**src/rtl/logs_pwm_capture.sv**
```systemverilog
// PWM audio demodulator: synchronizes a 1-bit PWM line, counts high clocks per
// 2^(K+M)-clock frame and queues each frame count in a small valid/ready FIFO.
module logs_pwm_capture #(
    parameter int unsigned K     = 2,
    parameter int unsigned M     = 3,
    parameter int unsigned DEPTH = 4
) (
    input  logic         clk,
    input  logic         reset,
    input  logic         en,
    input  logic         pwm_in,
    output logic         out_valid,
    input  logic         out_ready,
    output logic [K+M:0] out_data,
    output logic         overrun,
    input  logic         overrun_clr
);
    localparam int unsigned FW = K + M;
    localparam int unsigned AW = $clog2(DEPTH);
    localparam logic [AW:0] FULL_CNT = (AW + 1)'(DEPTH);

    logic          s1, s2;
    logic [FW-1:0] fcnt;
    logic [FW:0]   acc;
    logic [FW:0]   mem [DEPTH];
    logic [AW-1:0] wptr, rptr;
    logic [AW:0]   count;

    logic          frame_end, pop, full, push_ok, drop;
    logic [FW:0]   push_val;

    always_comb begin
        frame_end = en && (fcnt == '1);
        push_val  = acc + {{FW{1'b0}}, s2};
        pop       = out_valid && out_ready;
        full      = (count == FULL_CNT);
        // When full, a simultaneous pop frees the slot the push lands in.
        push_ok   = frame_end && (!full || pop);
        drop      = frame_end && full && !pop;
        out_valid = (count != '0);
        out_data  = out_valid ? mem[rptr] : '0;
    end

    always_ff @(posedge clk or negedge reset) begin
        if (!reset) begin
            s1      <= 1'b0;
            s2      <= 1'b0;
            fcnt    <= '0;
            acc     <= '0;
            wptr    <= '0;
            rptr    <= '0;
            count   <= '0;
            overrun <= 1'b0;
        end else begin
            s1 <= pwm_in;
            s2 <= s1;

            if (!en) begin
                fcnt <= '0;
                acc  <= '0;
            end else begin
                fcnt <= fcnt + 1'b1;
                acc  <= frame_end ? '0 : push_val;
            end

            if (push_ok) wptr <= wptr + 1'b1;
            if (pop)     rptr <= rptr + 1'b1;

            case ({push_ok, pop})
                2'b10:   count <= count + 1'b1;
                2'b01:   count <= count - 1'b1;
                default: count <= count;
            endcase

            if (drop)             overrun <= 1'b1;
            else if (overrun_clr) overrun <= 1'b0;
        end
    end

    // Sample storage carries no reset; validity is tracked by count alone.
    always_ff @(posedge clk) begin
        if (push_ok) mem[wptr] <= push_val;
    end
endmodule
```
**config.mk**
```make
export PLATFORM = asap7
export DESIGN_NAME = logs_pwm_capture
export DESIGN_NICKNAME = d
export VERILOG_FILES = /design/src/rtl/logs_pwm_capture.sv
export SDC_FILE = /design/constraint.sdc
export NUM_CORES = 1
export LEC_CHECK = 0
export BUFFER_PORTS_ARGS = -buffer_cell BUFx2_ASAP7_75t_R
export CORE_MARGIN = 3
export CORE_UTILIZATION = 55
export CORNER = WC
export DETAILED_ROUTE_END_ITERATION = 10
export PLACE_DENSITY = 0.78
export SETUP_SLACK_MARGIN = 50.0
export SYNTH_ARGS = -nofsm -noshare
export SYNTH_HDL_FRONTEND = slang
export SYNTH_SLANG_ARGS = --single-unit
```
**constraint.sdc**
```tcl
# times in ps, capacitances in fF
create_clock -name clk -period 430 [get_ports clk]
set_clock_uncertainty 15 [all_clocks]
set_input_delay 0 -clock clk [delete_from_list [all_inputs] [get_ports clk]]
set_output_delay 0 -clock clk [all_outputs]
set_load 2 [all_outputs]
```
======== Yosys cells after proc, flatten, opt, wreduce, memory -nomap -nowiden ========
Memory sizes are Yosys's and may differ from the RTL's.
Cells that the tools add are included.
word-level totals
  register bits after elaboration ......... 21
  memory bits (writable) .................. 24
  input port bits ......................... 6
  output and inout bits ................... 8
  logic and storage cells ................. 39
  memories kept ........................... 1
memories
  name  depth  bits a word  read ports  clocked after memory_dff  write ports  RTL line  text
  mem   4      6            1           0                         1            25        logic [FW:0] mem [DEPTH];
operators by class
  add/sub/neg operators ................... 6
  eq/ne operators ......................... 4
  muxes and demuxes ....................... 9
  reductions and logical operators ........ 11
operators with widths
  cell                                                                   count
  6-bit two-way mux                                                      3
  6-bit by 1-bit adder with 6-bit output                                 1
  3-bit one-hot mux with 2 select lines                                  1
  5-bit by 1-bit adder with 5-bit output, second input constant          1
  5-bit equality test, second input constant                             1
  1-bit logical AND                                                      5
  5-bit two-way mux                                                      1
  2-bit by 1-bit adder with 2-bit output, second input constant          2
  1-bit two-way mux                                                      4
  2-bit nonzero test                                                     2
  3-bit by 1-bit adder with 3-bit output, second input constant          1
  3-bit equality test, second input constant                             1
  3-bit nonzero test                                                     1
  3-bit by 1-bit subtractor with 3-bit output, second input constant     1
  2-bit by 1-bit equality test with 1-bit output, second input constant  1
  2-bit equality test, second input constant                             1
  1-bit logical NOT                                                      2
  1-bit logical OR                                                       1

======== Depth between registers and ports, before layout ========
Gate-level depths: netlist of run 1.
  depth in word-level cells ............... 6
  mapped depth ............................ 6
  depth with buffers taken out ............ 4

======== Worst setup path before layout of run 1 ========
Ideal clock, no wire load.
  path type ............................... register to register
  from .................................... register fcnt[1]
  to ...................................... register count[2]
  setup time .............................. 10.6 ps
  arrival time ............................ 419.7 ps
  required time ........................... 404.4 ps
  slack ................................... -15.3 ps
  cell stages (with the launch flop) ...... 6
  buffers on the path ..................... 1
  clock period less this slack ............ 445.3 ps
  cells stage by stage .................... DFFASRHQNx1 OR4x2 OR5x1 OR3x1 OA211x2 BUFx6f
between the ends
  longest elaborated chain between the ends .. 5
  elaborated cells on any way between the ends .. 7
  classes of those cells .................. eq/ne: 3; mux: 1; reduce/logical: 3
ends and longest elaborated chain
  item                                                                                   RTL line  text
  start: declaration                                                                     23        logic [FW-1:0] fcnt;
  start signal: assignment                                                               62        fcnt <= fcnt + 1'b1;
  5-bit equality test *                                                                  33        frame_end = en && (fcnt == '1);
  1-bit logical AND *                                                                    33
  1-bit logical AND *                                                                    38        push_ok = frame_end && (!full || pop);
  2-bit by 1-bit equality test with 1-bit output or 2-bit equality test (tied branches)  69        case ({push_ok, pop})
  3-bit one-hot mux with 2 select lines or 2-bit nonzero test (tied branches)            -
  end signal: assignment                                                                 70        2'b10: count <= count + 1'b1;
  end signal: assignment                                                                 71        2'b01: count <= count - 1'b1;
  end signal: assignment                                                                 72        default: count <= count;
  end: declaration                                                                       27        logic [AW:0] count;
Mark *: on every way between the ends. The rest lies on a longest branch, timed or not.
A chain may end at the register's enable or synchronous reset.

======== Worst setup path in the final report of run 1 ========
  from .................................... register fcnt[3]
  to ...................................... memory mem[0][1] in the netlist's numbering
between the ends
  longest elaborated chain between the ends .. 5
ends and longest elaborated chain
  item                                     RTL line  text
  5-bit equality test                      33
  1-bit logical AND                        33
  1-bit logical AND                        38
  1-bit two-way mux                        82        if (push_ok) mem[wptr] <= push_val;
  1-bit two-way mux (implied by the code)  82
  end: declaration                         25
No other way between the ends.

==> flow_summary.toml, run 1 <==
[power_and_ir_drop]
clock_power_share = 0.262
power_leakage_nw = 481
power.share.combinational = 0.352
intPower_mw = 0.167
peakVddDrop_uv = 2190
p_per_area_nw_per_um2 = 5750
swShare = 0.304
seq_power_share = 0.386
switchingPower_mw = 0.0733

[synthesis]
synth_comb_area_leader = "simple AND/OR/NAND/NOR gates"
synth_warnings = 1
synth_fa_ha_area_frac = 0
synth-seq-cells = 45
yosysSeqAreaShare = 0.442
synth_area_um2 = 33.8
post_synth.cell_area_avg_um2 = 0.141
synth_cell_types = 30
yosys.area_share.simple = 0.228
syn_inst = 239
synth-xor-area-share = 0.0427
synth_compound_area_frac = 0.213

[sta]
finalSetupTns_ps = 0
fmax_ghz = 2.38
setup_viol = 0
hold_slack_ps = 10.5
finalHoldViolCount = 0
finalMaxSlewViolations = 0
finalCriticalPeriod_ps = 420
finalCritPeriodShare = 0.976
rsz0062_at_grt = "yes"
tightestPinTransition_ps = 142
slew_headroom = 0.557

[final_layout]
fillers = 301
num_antenna_cells = 0
fin_nets = 326
syn_to_final_growth_pct = 23.8
drive_above_1_share = 0.436

[setup_path]
cp_max_fo = 6
path_class = "reg2reg"
crit_arrival_ps = 466
required_ps = 476
start_kind = "flop"
crit_path_end_kind = "flop"

[die]
die_y_um = 13.8
die_area_um2 = 192
start_util = 0.575
io_pins = 14
die_x_um = 13.8
row_count = 28
coreArea_um2 = 58.8

[routing]
vias_per_cell = 6.33
vias = 2386
drc = 0
dr.first_iter.drc_count = 54
wirelength_um = 607
dr.pass1.iters = 3
ant_nets = 0
wl_per_cell_um = 1.61

[placed_design]
place_congestion = 0.538
place_hpwl_um = 437
numPortBuffers = 13

[clock_tree]
cts_buffers = 5
cts-root-buf = "BUFx2"
clock_latency_ps = 85
tritoncts = "built"
htree_levels = 2
clock_sinks = 45
clockBufferDepth = 2
clkTransAtPathRegs_ps = 54

[job]
maxCapViolCount = 0

[worst_hold_path]
hp-class = "in2reg"

[global_route]
grt_pass1_vias = 2202
grt_start_max_net_pins = 23
overflow = 0
grt_usage = 0.0390
grt_pass1_wl_mm = 1.01

[status]
status = "completed"
==> Yosys cell counts, drive strengths merged <==
library cell	number	area, um^2
BUF	15	1.21
OA22	1	0.146
OR2	1	0.0875
DFFHQN	24	7.00
OA21	14	1.43
OAI21	10	1.17
INV	29	1.27
XOR2	3	0.481
AND3	7	0.612
NOR2	4	0.350
NOR3	1	0.160
TIEHI	1	0.0437
OR3	5	0.437
OAI22	1	0.146
OA211	13	1.52
OR5	2	0.233
AOI21	12	1.40
NAND2	21	1.84
OR4	16	1.65
AO31	2	0.467
AO21	3	0.262
XNOR2	6	0.962
OA31	3	0.656
AND4	15	1.55
DFFASRHQN	21	7.96
AND2	9	0.787
==> path summary, 6_finish.rpt <==
| kind | to | depth (start not counted) | from | slack, ps |
|---|---|---|---|---|
| setup / recovery | mem[0][1] | 4 | fcnt[3] | 10 |
| hold / removal | fcnt[3] | 5 | en | 10 |
| setup reg to reg | mem[0][1] | 4 | fcnt[3] | 10 |
| hold reg to reg | s2 | 1 | s1 | 52 |
| max in group asynchronous | count[1] | 6 | reset | 324 |
| min in group asynchronous | overrun | 6 | reset | 22 |
==> layer usage <==
layer | GRT usage | wire length [um] | share of wire | vias to the layer above
M6 | 0 | 0 | 0 | 0
M1 | - | - | - | 971
M5 | 0.0135 | 19 | 0.031 | 0
M7 | 0 | 0 | 0 | -
M4 | 0.0135 | 44 | 0.072 | 16
M3 | 0.0767 | 299 | 0.49 | 83
M2 | 0.0851 | 243 | 0.40 | 1316
==> cell usage in the layout (no fill, tap or decap), drive strengths merged, types with 2 or more instances in the layout <==
cell type	count
BUF	77
INV	29
DFFHQN	24
NAND2	21
DFFASRHQN	21
TIEHI	21
OR4	16
AND4	15
OA21	14
OA211	13
AOI21	12
OAI21	10
AND2	9
AND3	7
XNOR2	6
OR3	5
NOR2	4
XOR2	3
OA31	3
AO21	3
OR5	2
AO31	2
==> power groups by stage <==
stage                     sequential, mW  clock, mW  combinational [mW]
after floorplan                   0.0980          0              0.0579
after global placement            0.0977          0              0.0734
after detailed placement          0.0979          0              0.0739
after CTS                         0.0928     0.0641              0.0859
after global routing              0.0932     0.0665              0.0903
final                             0.0929     0.0631              0.0849
==> critical path: stages, from the launching register on <==
cell and delay [ps]:
DFFASRHQNx1 106, OR4x2 85, OR3x2 73, OR4x2 98, AOI21x1 23
==> kinds of logic after synthesis <==
family	count (synthesis)
AND/OR/NAND/NOR	81
other	1
buffers and inverters	44
flip-flops	45
AO/OA/AOI/OAI	59
XOR/XNOR	9
==> registers in the layout (all words and copies together) (netlist names) <==
register	cells
s2	1
acc	6
overrun	1
s1	1
wptr	2
count	3
rptr	2
mem	24
fcnt	5
==> area by class of cell <==
cell class	instances	area (um^2)	share of cell area
flip-flops and latches	45	15.0	0.357
clock buffers	8	0.991	0.0237
well taps	56	1.63	0.0390
inverters	29	1.30	0.0310
tie cells	21	0.919	0.0219
multi-input cells	149	16.7	0.398
repair buffers	69	5.42	0.130
==> per-stage QoR <==
step	instance area [um^2]	utilization	worst slack (ps)	power, mW	instances
after floorplan	34.8	-	-2.76	0.156	259
after global placement	37.2	0.633	14.2	0.171	328
after detailed placement	37.2	0.633	11.1	0.172	328
after CTS	41.5	0.705	14.1	0.243	373
after global routing	41.9	0.712	2.52	0.250	377
final	41.9	0.712	10.1	0.241	377
==> what timing repair did <==
item                                    in CTS  in global routing
setup buffers                               14                  4
endpoints found under the setup margin      42                 36
resized for setup                           16                  3
hold buffers                                23                  0
pin swaps                                   15                  8
endpoints found under the hold margin       38                  0
(Power assumes the default switching activity.)
==> inputs of run 2 (changes only) <==
- CORE_UTILIZATION: 55 -> 41
- PLACE_DENSITY: 0.78 -> not set
==> flow_summary.toml, run 2 (synthesis gave the netlist of run 1 again) <==
[sta]
finalSetupTns_ps = 0
finalHoldViolCount = 0
tightestPinTransition_ps = 141
fmax_ghz = 2.44
slew_headroom = 0.560
finalCriticalPeriod_ps = 410
finalMaxSlewViolations = 0
finalCritPeriodShare = 0.954
rsz0062_at_grt = "yes"
hold_slack_ps = 4.53
setup_viol = 0

[routing]
dr_wl_m3_um = 261
vias = 2291
drc = 0
dr.pass1.iters = 2
m2_length_um = 265
vias_per_cell = 6.11
ant_nets = 0
wl_m4_um = 38
dr.first_iter.drc_count = 57
wirelength_um = 585
wl_per_cell_um = 1.56
maxUsedRoutingLayer = "M5"

[final_layout]
fillers = 411
reg_top3 = "mem x24, acc x6, fcnt x5"
stdcell_count = 375
syn_to_final_growth_pct = 23.2
regMostFlops = "mem"
fin_util = 0.535
drive_above_1_share = 0.402
largest_register_ffs = 24
final_common_cell = "BUFx2"
num_antenna_cells = 0
fin_nets = 316
final_cell_mix = "49 x BUFx2, 29 x INVx1, 24 x DFFHQNx1"

[die]
row_count = 32
die_y_um = 15.1
start_util = 0.434
io_pins = 14
die_area_um2 = 227
coreArea_um2 = 77.9
die_x_um = 15.1

[global_route]
overflow = 0
grt_pass1_wl_um = 969
grt_start_max_net_pins = 23
grt_usage = 0.0321
grt_pass1_vias = 2062

[clock_tree]
clock_sinks = 45
cts-root-buf = "BUFx2"
clock_latency_ps = 84
clockBufferDepth = 2
tritoncts = "built"
htree_levels = 2
cts_buffers = 5
clkTransAtPathRegs_ps = 63

[setup_path]
crit_arrival_ps = 458
required_ps = 477
crit_path_max_incr_delay_ps = 105
cp_max_fo = 6
path_class = "reg2reg"
critical_path.top_delay_family = "simple AND/OR/NAND/NOR gates"
crit_path_cell_trace = "OR4x2, OR3x1, OR4x2, AOI21x1"
crit_path_end_kind = "flop"
path_buf_inv = 0
start_kind = "flop"
slowest_stage = "DFFASRHQNx1"
crit_top_cell = "OR4x2"

[job]
maxCapViolCount = 0

[power_and_ir_drop]
p_per_area_nw_per_um2 = 6040
power_leakage_nw = 474
peakVddDrop_uv = 2580

[placed_design]
numPortBuffers = 13
place_hpwl_um = 456
dp_cells = 337
place_congestion = 0.542

[worst_hold_path]
hp-class = "in2reg"

[status]
status = "completed"
==> run 2: repair_timing <==
item,in CTS,in global routing
cloned,0,0
hold buffers,22,1
hold endpoints to repair,38,1
setup buffers,6,1
gates resized for setup,23,6
setup endpoints to repair,37,38
pin swaps,6,4
==> run 2: worst paths after layout <==
check | from | to | slack, ps | cells past startpoint
worst max-delay path | fcnt[2] | mem[3][0] | 20 | 4
worst min-delay path | en | fcnt[3] | 5 | 5
worst max register to register | fcnt[2] | mem[3][0] | 20 | 4
worst min register to register | s1 | s2 | 51 | 1
max in group asynchronous | reset | overrun | 331 | 6
min in group asynchronous | reset | count[1] | 21 | 6
==> run 2: cell type report <==
class,instances,area [um^2],share of cell area
multi-input cells,149,16.4,0.393
flip-flops and latches,45,15.0,0.359
repair buffers,59,5.28,0.127
well taps,64,1.87,0.0448
inverters,29,1.27,0.0305
tie cells,21,0.919,0.0221
clock buffers,6,0.802,0.0193
clock inverters,2,0.175,0.00420
==> run 2: worst register-to-register path, stage by stage (launching register included) <==
cell and delay (ps):
DFFASRHQNx1 105, OR4x2 87, OR3x1 66, OR4x2 93, AOI21x1 24
==> run 2: layer usage <==
| layer | track usage | vias to the layer above |
|---|---|---|
| M5 | 0.00998 | 0 |
| M6 | 0 | 0 |
| M7 | 0 | - |
| M3 | 0.0591 | 78 |
| M4 | 0.0112 | 19 |
| M2 | 0.0755 | 1242 |
| M1 | - | 952 |
==> run 2: per-stage QoR <==
stage	setup slack (ps)	power [mW]	instance area, um^2
5_1_grt	10.2	0.262	41.7
4_1_cts	18.8	0.251	41.2
2_1_floorplan	-2.76	0.156	34.8
3_5_place_dp	10.5	0.171	37.5
6_report	19.7	0.252	41.7
3_3_place_gp	15.9	0.171	37.5
==> run 2: where the power goes <==
| group | total [mW] | switching [mW] | internal (mW) |
|---|---|---|---|
| clock | 0.0625 | 0.0327 | 0.0298 |
| combinational | 0.0962 | 0.0402 | 0.0557 |
| sequential | 0.0931 | 0.00373 | 0.0893 |
==> inputs of run 3 (changes only) <==
- CORE_UTILIZATION: 41 -> 55
- MAX_ROUTING_LAYER: not set -> M5
- PLACE_DENSITY: not set -> 0.78
==> flow_summary.toml, run 3 (synthesis gave the netlist of run 1 again) <==
[status]
status = "completed"

[worst_hold_path]
hp-class = "in2reg"

[routing]
wirelength_um = 632
vias_per_cell = 6.30
dr.pass1.iters = 2
wl_m4_um = 43
dr.first_iter.drc_count = 48
dr_wl_m3_um = 330
m2_length_um = 247
ant_nets = 0
wl_per_cell_um = 1.66
vias = 2400
drc = 0

[setup_path]
rr_endpoint = "mem[3][0]"
required_ps = 476
r2r_slack_ps = 15
crit_top_cell = "OR4x2"
critPathCapture = "mem[3][0]"
path_buf_inv = 0
critical_path.top_delay_family = "simple AND/OR/NAND/NOR gates"
reg2reg_depth = 4
cp.depth = 4
crit_arrival_ps = 461
crit_path_cell_trace = "OR4x2, OR3x2, OR4x2, AOI21x1"
start_kind = "flop"
slowest_stage = "DFFASRHQNx1"
crit_path_max_incr_delay_ps = 107
cp_max_fo = 6
path_class = "reg2reg"
crit_path_end_kind = "flop"
r2r_start = "fcnt[2]"
startpoint = "fcnt[2]"

[final_layout]
ff_latch_area_um2 = 15.0
num_antenna_cells = 0
drive_above_1_share = 0.443
syn_to_final_growth_pct = 24.6
fillers = 316
stdcell_count = 381
fin_util = 0.717
largest_register_ffs = 24
fin_nets = 330
reg_top3 = "mem x24, acc x6, fcnt x5"
multi_input_area_um2 = 16.7
final_common_cell = "BUFx2"
regMostFlops = "mem"
final_cell_mix = "64 x BUFx2, 27 x INVx1, 24 x DFFHQNx1"

[placed_design]
place_hpwl_um = 445
dp_cells = 328
numPortBuffers = 13
place_congestion = 0.590

[global_route]
grt_start_max_net_pins = 23
grt_pass1_wl_mm = 1.01
grt_usage = 0.0504
grt_pass1_vias = 2141
overflow = 0

[die]
start_util = 0.575
die_area_um2 = 192
io_pins = 14
row_count = 28
die_x_um = 13.8
die_y_um = 13.8
coreArea_um2 = 58.8

[power_and_ir_drop]
p_per_area_nw_per_um2 = 5470
power_leakage_nw = 490
peakVddDrop_uv = 1520

[clock_tree]
cts_buffers = 5
clock_sinks = 45
clock_latency_ps = 84
clockBufferDepth = 2
cts-root-buf = "BUFx2"
htree_levels = 2
clkTransAtPathRegs_ps = 62
tritoncts = "built"

[sta]
hold_slack_ps = 4.89
tightestPinTransition_ps = 150
setup_viol = 0
finalMaxSlewViolations = 0
slew_headroom = 0.532
fmax_ghz = 2.41
finalSetupTns_ps = 0
rsz0062_at_grt = "yes"
finalCritPeriodShare = 0.965
finalHoldViolCount = 0
finalCriticalPeriod_ps = 415

[job]
maxCapViolCount = 0
## run 3: power by group
group	internal (mW)	total [mW]	switching, mW
Clock	0.0216	0.0533	0.0317
Sequential	0.0893	0.0931	0.00368
Combinational	0.0446	0.0841	0.0392
Total	0.155	0.231	0.0746
## run 3: stage by stage
stage,total power [mW],area [um^2],setup WS [ps]
2_1_floorplan,0.156,34.8,-2.76
3_3_place_gp,0.171,37.2,14.1
3_5_place_dp,0.172,37.2,6.18
4_1_cts,0.231,40.5,17.1
5_1_grt,0.239,42.1,10.4
6_report,0.231,42.1,15.1
## run 3: worst min-delay path by stage
stage | from | endpoint | slack, ps | cells past startpoint
global route | en | fcnt[2] | 3 | 5
floorplan | reset | acc[0] | -43 | 0
global placement | pwm_in | s1 | -8 | 1
detailed placement | pwm_in | s1 | -7 | 1
CTS | out_ready | rptr[0] | 0.3 | 5
finish | en | fcnt[3] | 5 | 5
## run 3: layout make-up
cell class / count / share of cell area
Tap cell: 56 / 0.0388
Sequential cell: 45 / 0.355
Multi-Input combinational cell: 149 / 0.395
Timing Repair Buffer: 73 / 0.139
Clock inverter: 1 / 0.00242
Inverter: 29 / 0.0308
Tie cell: 21 / 0.0218
Clock buffer: 7 / 0.0163
## run 3: repair_timing
item,CTS,global route
pin swaps,9,20
cloned,0,0
resized for setup,11,12
setup endpoints to repair,41,36
setup buffers,12,12
hold buffers,20,1
hold endpoints to repair,38,1
## run 3: tightest hold or removal path, stage by stage
cell and delay, ps:
BUFx2 23, BUFx2 26, BUFx2 29, BUFx2 35, AND3x1 25
## run 3: per-layer routing
layer,global-route usage,share of wire
M7,-,0
M6,-,0
M5,0.00974,0.017
M4,0.0122,0.068
M3,0.0780,0.52
M2,0.0870,0.39
